===== config.mk =====
export PLATFORM = ihp-sg13g2
export DESIGN_NAME = button_event_fsm
export DESIGN_NICKNAME = d
export VERILOG_FILES = /design/src/rtl/button_event_fsm.sv
export SDC_FILE = /design/constraint.sdc
export NUM_CORES = 1
export LEC_CHECK = 0
export BUFFER_PORTS_ARGS = -buffer_cell sg13g2_buf_4
export CELL_PAD_IN_SITES_DETAIL_PLACEMENT = 0
export CELL_PAD_IN_SITES_GLOBAL_PLACEMENT = 1
export CORE_UTILIZATION = 45
export CTS_CLUSTER_DIAMETER = 30
export DETAILED_ROUTE_END_ITERATION = 10
export PLACE_DENSITY = 0.87
export SYNTH_ARGS = -nofsm -noshare
export SYNTH_HDL_FRONTEND = slang
export SYNTH_SLANG_ARGS = --single-unit

===== constraint.sdc =====
create_clock -name clk -period 3.9 [get_ports clk]
set_input_delay 0.585 -clock clk [delete_from_list [all_inputs] [get_ports clk]]
set_output_delay 0.585 -clock clk [all_outputs]
set_load 0.02 [all_outputs]

===== src/rtl/button_event_fsm.sv =====
// Classifies debounced button gestures as short press, long press or double click.
// Define BTN_DCLICK_EN to build the double-click path (GAP/PRESS2 states).
module button_event_fsm #(
  parameter int LONG_CYC   = 25000000,
  parameter int DCLICK_CYC = 15000000,
  parameter int CNT_W      = 25
) (
  input  logic       clk,
  input  logic       reset,
  input  logic       db_level,
  input  logic       db_tick,
  output logic       short_tick,
  output logic       long_tick,
  output logic       double_tick,
  output logic       held,
  output logic       busy,
  output logic [1:0] last_evt
);

  typedef enum logic [2:0] {
    IDLE   = 3'd0,
    PRESS1 = 3'd1,
    LONG   = 3'd2,
    GAP    = 3'd3,
    PRESS2 = 3'd4
  } state_t;

  localparam logic [CNT_W-1:0] LONG_LAST = CNT_W'(LONG_CYC - 1);

  state_t           state;
  logic [CNT_W-1:0] cnt;
  logic             lvl_d;
  logic             rel;

  // A release is seen in the first cycle the debounced level reads low.
  assign rel = lvl_d & ~db_level;

`ifdef BTN_DCLICK_EN
  localparam logic [CNT_W-1:0] DCLICK_LAST = CNT_W'(DCLICK_CYC - 1);
  logic dbl_q;
  assign double_tick = dbl_q;
`else
  logic unused_dclick;
  assign unused_dclick = (DCLICK_CYC != 0);
  assign double_tick   = 1'b0;
`endif

  always_ff @(posedge clk or posedge reset) begin
    if (reset) begin
      state      <= IDLE;
      cnt        <= '0;
      lvl_d      <= 1'b0;
      short_tick <= 1'b0;
      long_tick  <= 1'b0;
      held       <= 1'b0;
      busy       <= 1'b0;
      last_evt   <= 2'b00;
`ifdef BTN_DCLICK_EN
      dbl_q      <= 1'b0;
`endif
    end else begin
      lvl_d      <= db_level;
      short_tick <= 1'b0;
      long_tick  <= 1'b0;
`ifdef BTN_DCLICK_EN
      dbl_q      <= 1'b0;
`endif
      case (state)
        IDLE: begin
          if (db_tick) begin
            state <= PRESS1;
            cnt   <= '0;
            busy  <= 1'b1;
          end
        end

        // Release outranks the long threshold when both land in one cycle.
        PRESS1: begin
          if (rel) begin
`ifdef BTN_DCLICK_EN
            state <= GAP;
            cnt   <= '0;
`else
            state      <= IDLE;
            busy       <= 1'b0;
            short_tick <= 1'b1;
            last_evt   <= 2'b01;
`endif
          end else if (cnt == LONG_LAST) begin
            state     <= LONG;
            held      <= 1'b1;
            long_tick <= 1'b1;
            last_evt  <= 2'b10;
          end else begin
            cnt <= cnt + 1'b1;
          end
        end

        LONG: begin
          if (rel) begin
            state <= IDLE;
            held  <= 1'b0;
            busy  <= 1'b0;
          end
        end

`ifdef BTN_DCLICK_EN
        // A second press wins over the gap timeout in the same cycle.
        GAP: begin
          if (db_tick) begin
            state    <= PRESS2;
            dbl_q    <= 1'b1;
            last_evt <= 2'b11;
          end else if (cnt == DCLICK_LAST) begin
            state      <= IDLE;
            busy       <= 1'b0;
            short_tick <= 1'b1;
            last_evt   <= 2'b01;
          end else begin
            cnt <= cnt + 1'b1;
          end
        end

        PRESS2: begin
          if (rel) begin
            state <= IDLE;
            busy  <= 1'b0;
          end
        end
`endif

        default: begin
          state <= IDLE;
          cnt   <= '0;
          held  <= 1'b0;
          busy  <= 1'b0;
        end
      endcase
    end
  end

endmodule


==> out/qor.txt, run 1 <==
CP max FO = 8
Die height = 127 um
Crit-path slowest cell = nand4_1
Worst hold stages = 2
RePlAce Congestion = 0.447
Netlist cell types = 34
Unrepaired setup endpoints after global routing = false
DR vias = 1853
# setup viols final = 0
Initial Utilization = 47.6%
Tightest Pin Transition = 0.418 ns
Area of the core = 7930 um^2
Core Util, Final = 49.8%
DR pass1 iterations = 4
Post-synth top area cell = dfrbpq_1
Post-CTS Hold Buffers = 0
DP Wirelength = 4880 um
Commonest non-fill, non-tap cell in the layout = dfrbpq_1
Maximum root-to-sink buffer count = 2
Compound-Gate Fraction of Synth Area = 10.9%
Port Buffers = 9
WL/cell = 24.3 um
Worst path cell trace = nand4_1 > nor2_2 > nand4_1 > buf_1 > buf_1 > buf_1 > nand4_1 > nand3_1
Die width = 127 um
Via density = 6.89
Tot GR Track Use = 6.15%
Fmax = 0.522 GHz
WP data arrival = 2.02 ns
Post_cts resized = 0
Peak supply drop = 1.46 mV
Max-fanout violation count = 0
Worst Setup Start Kind = flip-flop
TNS Setup = 0 ns
Rows = 23
XOR/XNOR Fraction of Synth Area = 1.15%
Fraction of layout cells with a size suffix above 1 = 8.55%
Status = completed
Final nets = 269
Worst-skew pair later-pin latency = 0.23 ns
Min Tclk post-route = 1.91 ns
CP endpoint kind = flip-flop
Min-Delay Path Class = reg2reg
Fraction of the yosys area taken by sequential cells = 44.1%
Simple-gate share of the synthesized area = 33.5%
DRC Markers = 0
Cell area after synthesis = 3770 um^2
Net Count, Synth = 244
Routed WL = 6550 um
Syn avg cell area = 15.7 um^2
Initial antenna violation count = 0
Setup bufs post-CTS = 0
Area Overhead vs Synth = 4.66%
Worst setup path class = reg2reg
Post-placement cell count = 254
Yosys warns = 1
Max incr delay on CP = 0.40 ns
Number of global-route vias before repair = 1821
Filler cells = 455
Pin count of the biggest net entering global routing = 9
Synth Register Bits = 34
N_diodes = 0
Largest family of logic cells by synthesized area = simple AND/OR/NAND/NOR gates
Num CTS Buffers = 9
Post-synth top area share = 44.1%
Critical Path RT = 4.01 ns
# H-tree levels = 3
Final cell count without fillers = 269
Power density over cell area = 204 nW/um^2
Slew margin rel. = 83.3%
Mux cell area share after synthesis = 0%
Top cells by area, synth = dfrbpq_1 (44%), nand4_1 (6.3%), nand3_1 (6.0%), o21ai_1 (5.3%), nor3_1 (3.4%)
Most frequent cells in the layout = dfrbpq_1 (34), inv_1 (27), nand3_1 (25), nand4_1 (22), o21ai_1 (22)
Clock sinks = 34
Tap cells = 0
Global-route wire length before repair = 11000 um
Lkg Pwr = 0.265 uW
Boundary Pins = 11
Max-cap viol count = 0
Post-route ant nets = 0
Clk_skew = 0.00891 ns
Clk root buf = buf_4
Period utilization = 49.1%
Die area = 16000 um^2
Hold Violations, Final = 0
Worst r2r path cells = 8
Cells after Synth = 240
Drt initial violations = 96
Setup ws final = 1.99 ns
Total grt overflow = 0
Clock-pin slew on the worst setup and hold paths = 0.04 ns
Slew Viols, Final = 0
Pre-CTS setup slack = 2.04 ns
CTS tree = done
## cell usage after synthesis (all sizes together)
library cell,count
xnor2,1
nand2,16
and4,4
xor2,2
a21o,3
and3,4
or3,5
nor4,6
tielo,1
and2,2
dfrbpq,34
or4,6
nor2,10
a221oi,2
nand4,22
nand3b,3
nand2b,1
a21oi,5
or2,1
inv,21
nand3,25
nor3,15
buf,16
nor2b,4
a22oi,9
o21ai,22
## routing by layer
layer	global-route usage (%)	vias to the layer above	wire [um]	part of all wire, %
Metal2	16.0	848	3460	53
Metal5	0	-	0	0
Metal1	-	959	-	-
Metal4	0	0	183	2.8
Metal3	9.40	46	2910	44
## cell families (layout without fill, tap and decap cells)
family                 count (synthesis)  count (layout)
AND/OR/NAND/NOR                      124             124
AO/OA/AOI/OAI                         41              41
buffers and inverters                 37              66
flip-flops                            34              34
XOR/XNOR                               3               3
other                                  1               1
## state kept, by name (all words and copies together) (netlist names)
register	cells
cnt	25
last_evt	2
state	2
busy	1
held	1
long_tick	1
lvl_d	1
short_tick	1
## where the power goes
group / internal, uW / switching (uW) / total (uW)
logic: 38.1 / 67.4 / 106
clock network: 89.0 / 85.4 / 175
registers: 505 / 19.2 / 524
## cell type report
cell class                 count  area [um^2]  share of cell area, %
sequential                    34         1670                   42.2
clock inverter                 6         32.7                  0.827
tie                            1         7.26                  0.184
inverter                      21          114                   2.89
multi-input combinational    168         1720                   43.5
timing repair buffer          30          283                   7.17
clock buffer                   9          131                   3.31
## critical path: cells and delay by family, from the launching register on
kind	cells	cell delay [ns]
AND/OR/NAND/NOR	5	1.05
buffers and inverters	3	0.47
flip-flops	1	0.26
## worst paths after layout
kind | end | start | slack [ns]
max in group asynchronous | cnt[22]$_DFFE_PP0P_ | reset | 2.66
worst min register to register | last_evt[1]$_DFFE_PP0P_ | last_evt[1]$_DFFE_PP0P_ | 0.30
min in group asynchronous | state[1]$_DFFE_PP0P_ | reset | 0.67
worst min-delay path | last_evt[1]$_DFFE_PP0P_ | last_evt[1]$_DFFE_PP0P_ | 0.30
worst max register to register | cnt[14]$_DFFE_PP0P_ | cnt[0]$_DFFE_PP0P_ | 1.99
worst max-delay path | cnt[14]$_DFFE_PP0P_ | cnt[0]$_DFFE_PP0P_ | 1.99
## metrics by stage
stage                     total power (uW)  hold slack [ns]  instance area (um^2)
after floorplan                        604            0.290                  3770
after global placement                 634            0.283                  3790
after detailed placement               634            0.291                  3790
after CTS                              809            0.302                  3950
after global routing                   843            0.327                  3950
final                                  805            0.299                  3950
No activity file was read; power rests on OpenSTA's default activity.
==> run 2, diff against run 1 <==
==> constraint.sdc (replaced) <==
create_clock -name clk -period 1.9 [get_ports clk]
set_input_delay 0.285 -clock clk [delete_from_list [all_inputs] [get_ports clk]]
set_output_delay 0.285 -clock clk [all_outputs]
set_load 0.02 [all_outputs]
==> run 2 against run 1 <==
Compared with the run above: clock power increased by 110%; clock skew increased by 0.00065 ns; final cell count increased by 2.6%; count of clock-buffer cells in the layout unchanged; total power increased by 110%; critical path depth decreased by 1; via count increased by 3.3%; routed wire length increased by 1.5%; non-clock buffer count increased by 7; largest cell class unchanged; highest routed layer unchanged.
==> out/qor.txt, run 2 (synthesis gave the netlist of run 1 again) <==
Status = completed
Switching power = 363 uW (+110%)
DR pass1 iterations = 4 (unchanged)
Worst path bufs/invs = 2 (-1)
N_diodes = 0 (unchanged)
Total grt overflow = 0 (unchanged)
Flop-to-flop setup slack = 0.34 ns (-1.65 ns)
Area Overhead vs Synth = 6.06%
Initial Utilization = 47.6% (unchanged)
Commonest non-fill, non-tap cell in the layout = dfrbpq_1
Port Buffers = 9 (unchanged)
Number of global-route vias before repair = 1965 (+7.9%)
Maximum root-to-sink buffer count = 2 (unchanged)
Clock sinks = 34 (unchanged)
Die height = 127 um (unchanged)
WP data arrival = 1.67 ns (-0.35 ns)
Area of the core = 7930 um^2 (unchanged)
Unrepaired setup endpoints after global routing = false
DR vias = 1914 (+3.3%)
Slew margin rel. = 86.3% (+3.0 points)
Hold Violations, Final = 0 (unchanged)
Hold slack final = 0.156 ns (-0.143 ns)
Post-CTS Hold Buffers = 0 (unchanged)
Routed WL = 6650 um (+1.5%)
Via density = 6.93 (+0.67%)
DRC Markers = 0 (unchanged)
Fin area = 4000 um^2 (+1.3%)
Sequential cell fraction of total power = 64.8% (-0.4 points)
Fmax = 0.640 GHz (+22%)
Worst Setup Start Kind = flip-flop
CP startpoint = cnt[12]$_DFFE_PP0P_
Worst path cell trace = nand4_1 > nor3_1 > nand4_1 > buf_1 > buf_1 > nand4_1 > a22oi_1
Crit-path slowest cell = nand4_1
Post-route ant nets = 0 (unchanged)
Die area = 16000 um^2 (unchanged)
Clock-pin slew on the worst setup and hold paths = 0.05 ns (about the same)
Clk_skew = 0.00956 ns (+0.000651 ns)
# setup viols final = 0 (unchanged)
Routed wl Metal3 = 2940 um (+1.1%)
CP max FO = 7 (-1)
Final Total Pwr = 1670 uW (+110%)
Initial antenna violation count = 0 (unchanged)
Drt initial violations = 116 (+21%)
DP Wirelength = 4880 um (about the same)
Tap cells = 0 (unchanged)
Rows = 23 (unchanged)
Cell family contributing the most delay on the critical path = simple AND/OR/NAND/NOR gates
Lkg Pwr = 0.260 uW (-1.9%)
Global-route wire length before repair = 11400 um (+3.4%)
Final nets = 276 (+2.6%)
Internal = 1300 uW (+110%)
Most frequent cells in the layout = dfrbpq_1 (34), inv_1 (27), buf_1 (27), nand3_1 (25)
Max-cap viol count = 0 (unchanged)
Min-Delay Path Class = in2reg
Final cell count without fillers = 276 (+2.6%)
Fraction of layout cells with a size suffix above 1 = 8.70% (+0.15 points)
Biggest register = cnt
Metal2 WL = 3410 um (-1.2%)
Max incr delay on CP = 0.27 ns (-0.13 ns)
TNS Setup = 0 ns (unchanged)
Net Sw Frac = 21.8% (+0.42 points)
Setup bufs post-CTS = 0 (unchanged)
CP endpoint kind = flip-flop
Tightest Pin Transition = 0.342 ns (-0.0752 ns)
Worst-skew pair later-pin latency = 0.23 ns (about the same)
Min Tclk post-route = 1.56 ns (-0.351 ns)
Pin count of the biggest net entering global routing = 9 (unchanged)
Clk root buf = buf_4
Post-placement cell area = 3830 um^2 (+1.2%)
Peak supply drop = 3.19 mV (+120%)
RR Startpoint = cnt[12]$_DFFE_PP0P_
Hold path startpoint = db_level
Die width = 127 um (unchanged)
WL/cell = 24.1 um (-1.0%)
Max-fanout violation count = 0 (unchanged)
Clock share of power = 21.7% (about the same)
Slew Viols, Final = 0 (unchanged)
Post-placement cell count = 260 (+2.4%)
Tot GR Track Use = 6.29% (+0.13 points)
Combinational share of power = 13.5% (+0.4 points)
Top flop regs = cnt: 25 flops, last_evt: 2 flops, state: 2 flops
RePlAce Congestion = 0.447 (about the same)
Max reg flops = 25 (unchanged)
Most used cell, CP = nand4_1
Num CTS Buffers = 9 (unchanged)
CTS tree = done
Routed Metal4 length = 295 um (+61%)
Period utilization = 82.3% (+33 points)
Boundary Pins = 11 (unchanged)
# H-tree levels = 3 (unchanged)
Post_cts resized = 0 (unchanged)
Critical Path RT = 2.01 ns (-2.00 ns)
Worst setup path class = reg2reg
Power density over cell area = 416 nW/um^2 (+100%)
[run 2: changes by cell type in the layout (fill, tap and decap cells not counted)]
| cell | delta |
|---|---|
| buf_1 | +6 |
| buf_2 | +1 |
[run 2: cell type report]
type | count | area [um^2]
flip-flops and latches | 34 | 1670
fillers | 464 | 3930
multi-input cells | 168 | 1720
clock buffers | 9 | 131
clock inverters | 6 | 32.7
inverters | 21 | 114
tie cells | 1 | 7.26
repair buffers | 37 | 336
[run 2: layer usage]
layer   part of all wire, %  track usage (%)  vias to the layer above
Metal5                    0                0                        -
Metal4                  4.4            0.119                        0
Metal3                   44             9.81                       72
Metal2                   51             16.0                      873
Metal1                    -                -                      969
[run 2: metrics by stage]
step | setup WS [ns] | util [%]
finish | 0.337 | 50.5
CTS | 0.221 | 50.4
global placement | 0.250 | 48.3
detailed placement | 0.230 | 48.3
global route | 0.159 | 50.5
floorplan | 0.646 | -
[run 2: power by group through the flow]
stage               combinational (uW)  sequential, uW  clock (uW)
finish                             226            1080         361
detailed placement                 224            1090           0
CTS                                225            1080         368
floorplan                          156            1080           0
global placement                   221            1090           0
global route                       253            1080         403
[run 2: final timing paths]
kind,endpoint,cells after the start
max,cnt[9]$_DFFE_PP0P_,7
min in group asynchronous,last_evt[1]$_DFFE_PP0P_,2
min,lvl_d$_DFF_PP0_,1
max in group asynchronous,cnt[6]$_DFFE_PP0P_,4
min reg2reg,last_evt[1]$_DFFE_PP0P_,2
max reg2reg,cnt[9]$_DFFE_PP0P_,7
==> run 3, diff against run 2 <==
==> constraint.sdc (replaced) <==
create_clock -name clk -period 1.5 [get_ports clk]
set_input_delay 0.225 -clock clk [delete_from_list [all_inputs] [get_ports clk]]
set_output_delay 0.225 -clock clk [all_outputs]
set_load 0.02 [all_outputs]
==> run 3 against run 2 <==
Compared with the run above: register-to-register slack got worse by 0.21 ns; combinational power grew 38%; first-iteration DRC count is 9.5% lower; routed wire length grew 2.6%; total power increased by 27%; worst setup slack got worse by 0.21 ns; largest cell class unchanged; highest routed layer unchanged.
==> out/qor.txt, run 3 (synthesis gave the netlist of run 1 again) <==
Most used cell, CP = buf_1
Rows = 23 (unchanged)
Max reg flops = 25 (unchanged)
Period utilization = 91.7% (+9.4 points)
Critical Path RT = 1.59 ns (-0.42 ns)
Global-route wire length before repair = 11500 um (+1.3%)
DP Wirelength = 5080 um (+4.0%)
DR pass1 iterations = 4 (unchanged)
Fmax = 0.727 GHz (+14%)
Die width = 127 um (unchanged)
Final Total Pwr = 2120 uW (+27%)
Post-CTS Hold Buffers = 0 (unchanged)
Boundary Pins = 11 (unchanged)
Tap cells = 0 (unchanged)
Clk_skew = 0.00678 ns (-0.00278 ns)
Power density over cell area = 512 nW/um^2 (+23%)
Tot GR Track Use = 6.41% (+0.13 points)
Top flop regs = cnt: 25 flops, last_evt: 2 flops, state: 2 flops
WL/cell = 23.5 um (-2.4%)
Unrepaired setup endpoints after global routing = false
Area of the core = 7930 um^2 (unchanged)
CP endpoint kind = flip-flop
CP max FO = 6 (-1)
Cell family contributing the most delay on the critical path = simple AND/OR/NAND/NOR gates
Slew Viols, Final = 0 (unchanged)
N_diodes = 0 (unchanged)
Worst path cell trace = nand4_1 > buf_1 > nor4_2 > and4_2 > buf_1 > nor3_1 > a22oi_1
Number of global-route vias before repair = 1932 (-1.7%)
# H-tree levels = 3 (unchanged)
Slew margin rel. = 87.1% (+0.74 points)
Area Overhead vs Synth = 9.90%
Num CTS Buffers = 9 (unchanged)
Max incr delay on CP = 0.27 ns (about the same)
Lkg Pwr = 0.250 uW (-3.7%)
Via density = 6.57 (-5.3%)
Crit-path slowest cell = and4_2
Worst-skew pair later-pin latency = 0.23 ns (about the same)
RePlAce Congestion = 0.447 (about the same)
Filler cells = 471 (+1.5%)
Peak supply drop = 4.36 mV (+37%)
Pin count of the biggest net entering global routing = 9 (unchanged)
Die area = 16000 um^2 (unchanged)
TNS Setup = 0 ns (unchanged)
Clock-pin slew on the worst setup and hold paths = 0.04 ns (about the same)
Flip-flop and latch area = 1670 um^2 (unchanged)
Clock sinks = 34 (unchanged)
Port Buffers = 9 (unchanged)
Max-cap viol count = 0 (unchanged)
Drt initial violations = 105 (-9.5%)
Clk root buf = buf_4
Max-fanout violation count = 0 (unchanged)
Area of the multi-input gates = 1720 um^2 (+0.11%)
Biggest register = cnt
Worst path bufs/invs = 2 (unchanged)
Min-Delay Path Class = in2reg
DR vias = 1904 (-0.52%)
# setup viols final = 0 (unchanged)
Maximum root-to-sink buffer count = 2 (unchanged)
Initial antenna violation count = 0 (unchanged)
Most frequent cells in the layout = dfrbpq_1 (34), buf_1 (34), inv_1 (27), nand3_1 (25)
CTS tree = done
Die height = 127 um (unchanged)
Worst Setup Start Kind = flip-flop
Tightest Pin Transition = 0.324 ns (-0.0186 ns)
Status = completed
Post-route ant nets = 0 (unchanged)
Total grt overflow = 0 (unchanged)
Hold Violations, Final = 0 (unchanged)
Fraction of layout cells with a size suffix above 1 = 11.0% (+2.3 points)
WP data arrival = 1.47 ns (-0.20 ns)
Worst setup path class = reg2reg
Routed WL = 6820 um (+2.6%)
Final nets = 290 (+5.1%)
Initial Utilization = 47.6% (unchanged)
Min Tclk post-route = 1.38 ns (-0.188 ns)
DRC Markers = 0 (unchanged)
## run 3: changes by cell type in the layout (fill, tap and decap cells not counted), sizes merged
cell,change
buf,+14
## run 3: where the power goes
part,internal (uW),switching (uW)
Sequential,1310,40.9
Clock,231,223
Combinational,117,197
Total,1660,461
## run 3: area by class of cell
class                           count  area share, %
Multi-Input combinational cell    168           41.4
Sequential cell                    34           40.2
Timing Repair Buffer               51           11.5
Clock buffer                        9           3.15
Inverter                           21           2.76
Clock inverter                      6          0.787
Tie cell                            1          0.175
## run 3: worst register-to-register path, stage by stage, from the launching register on
cell and delay [ns]:
dfrbpq_1 0.22, nand4_1 0.13, buf_1 0.15, nor4_2 0.16
and4_2 0.27, buf_1 0.15, nor3_1 0.06, a22oi_1 0.10
## run 3: repair_timing
action                                  CTS  global route
setup buffers                             0             2
endpoints found under the setup margin    0            13
gates resized for setup                   0             3
## run 3: per-stage QoR
step	instances	setup slack [ns]	utilization, %	cell area [um^2]	hold slack, ns
after CTS	288	0.0681	51.9	4110	0.0778
after floorplan	240	0.246	-	3770	0.257
after detailed placement	273	0.0884	49.8	3950	0.291
after global routing	290	0.0153	52.3	4150	0.0568
after global placement	273	0.127	49.8	3950	0.284
final	290	0.124	52.3	4150	0.0900
## run 3: routing by layer
metal	up-vias	global-route usage [%]	routed length (um)
Metal1	997	-	-
Metal2	870	17.0	3740
Metal3	37	9.40	2880
Metal4	0	0.178	195
Metal5	-	0	0
## run 3: final timing paths
path / start / endpoint / slack (ns) / cells past startpoint
min in group asynchronous: reset / cnt[1]$_DFFE_PP0P_ / 0.36 / 2
min reg2reg: last_evt[1]$_DFFE_PP0P_ / last_evt[1]$_DFFE_PP0P_ / 0.30 / 2
max in group asynchronous: reset / cnt[0]$_DFFE_PP0P_ / 0.80 / 4
min: db_level / lvl_d$_DFF_PP0_ / 0.09 / 1
max reg2reg: cnt[2]$_DFFE_PP0P_ / cnt[18]$_DFFE_PP0P_ / 0.12 / 7
max: cnt[2]$_DFFE_PP0P_ / cnt[18]$_DFFE_PP0P_ / 0.12 / 7
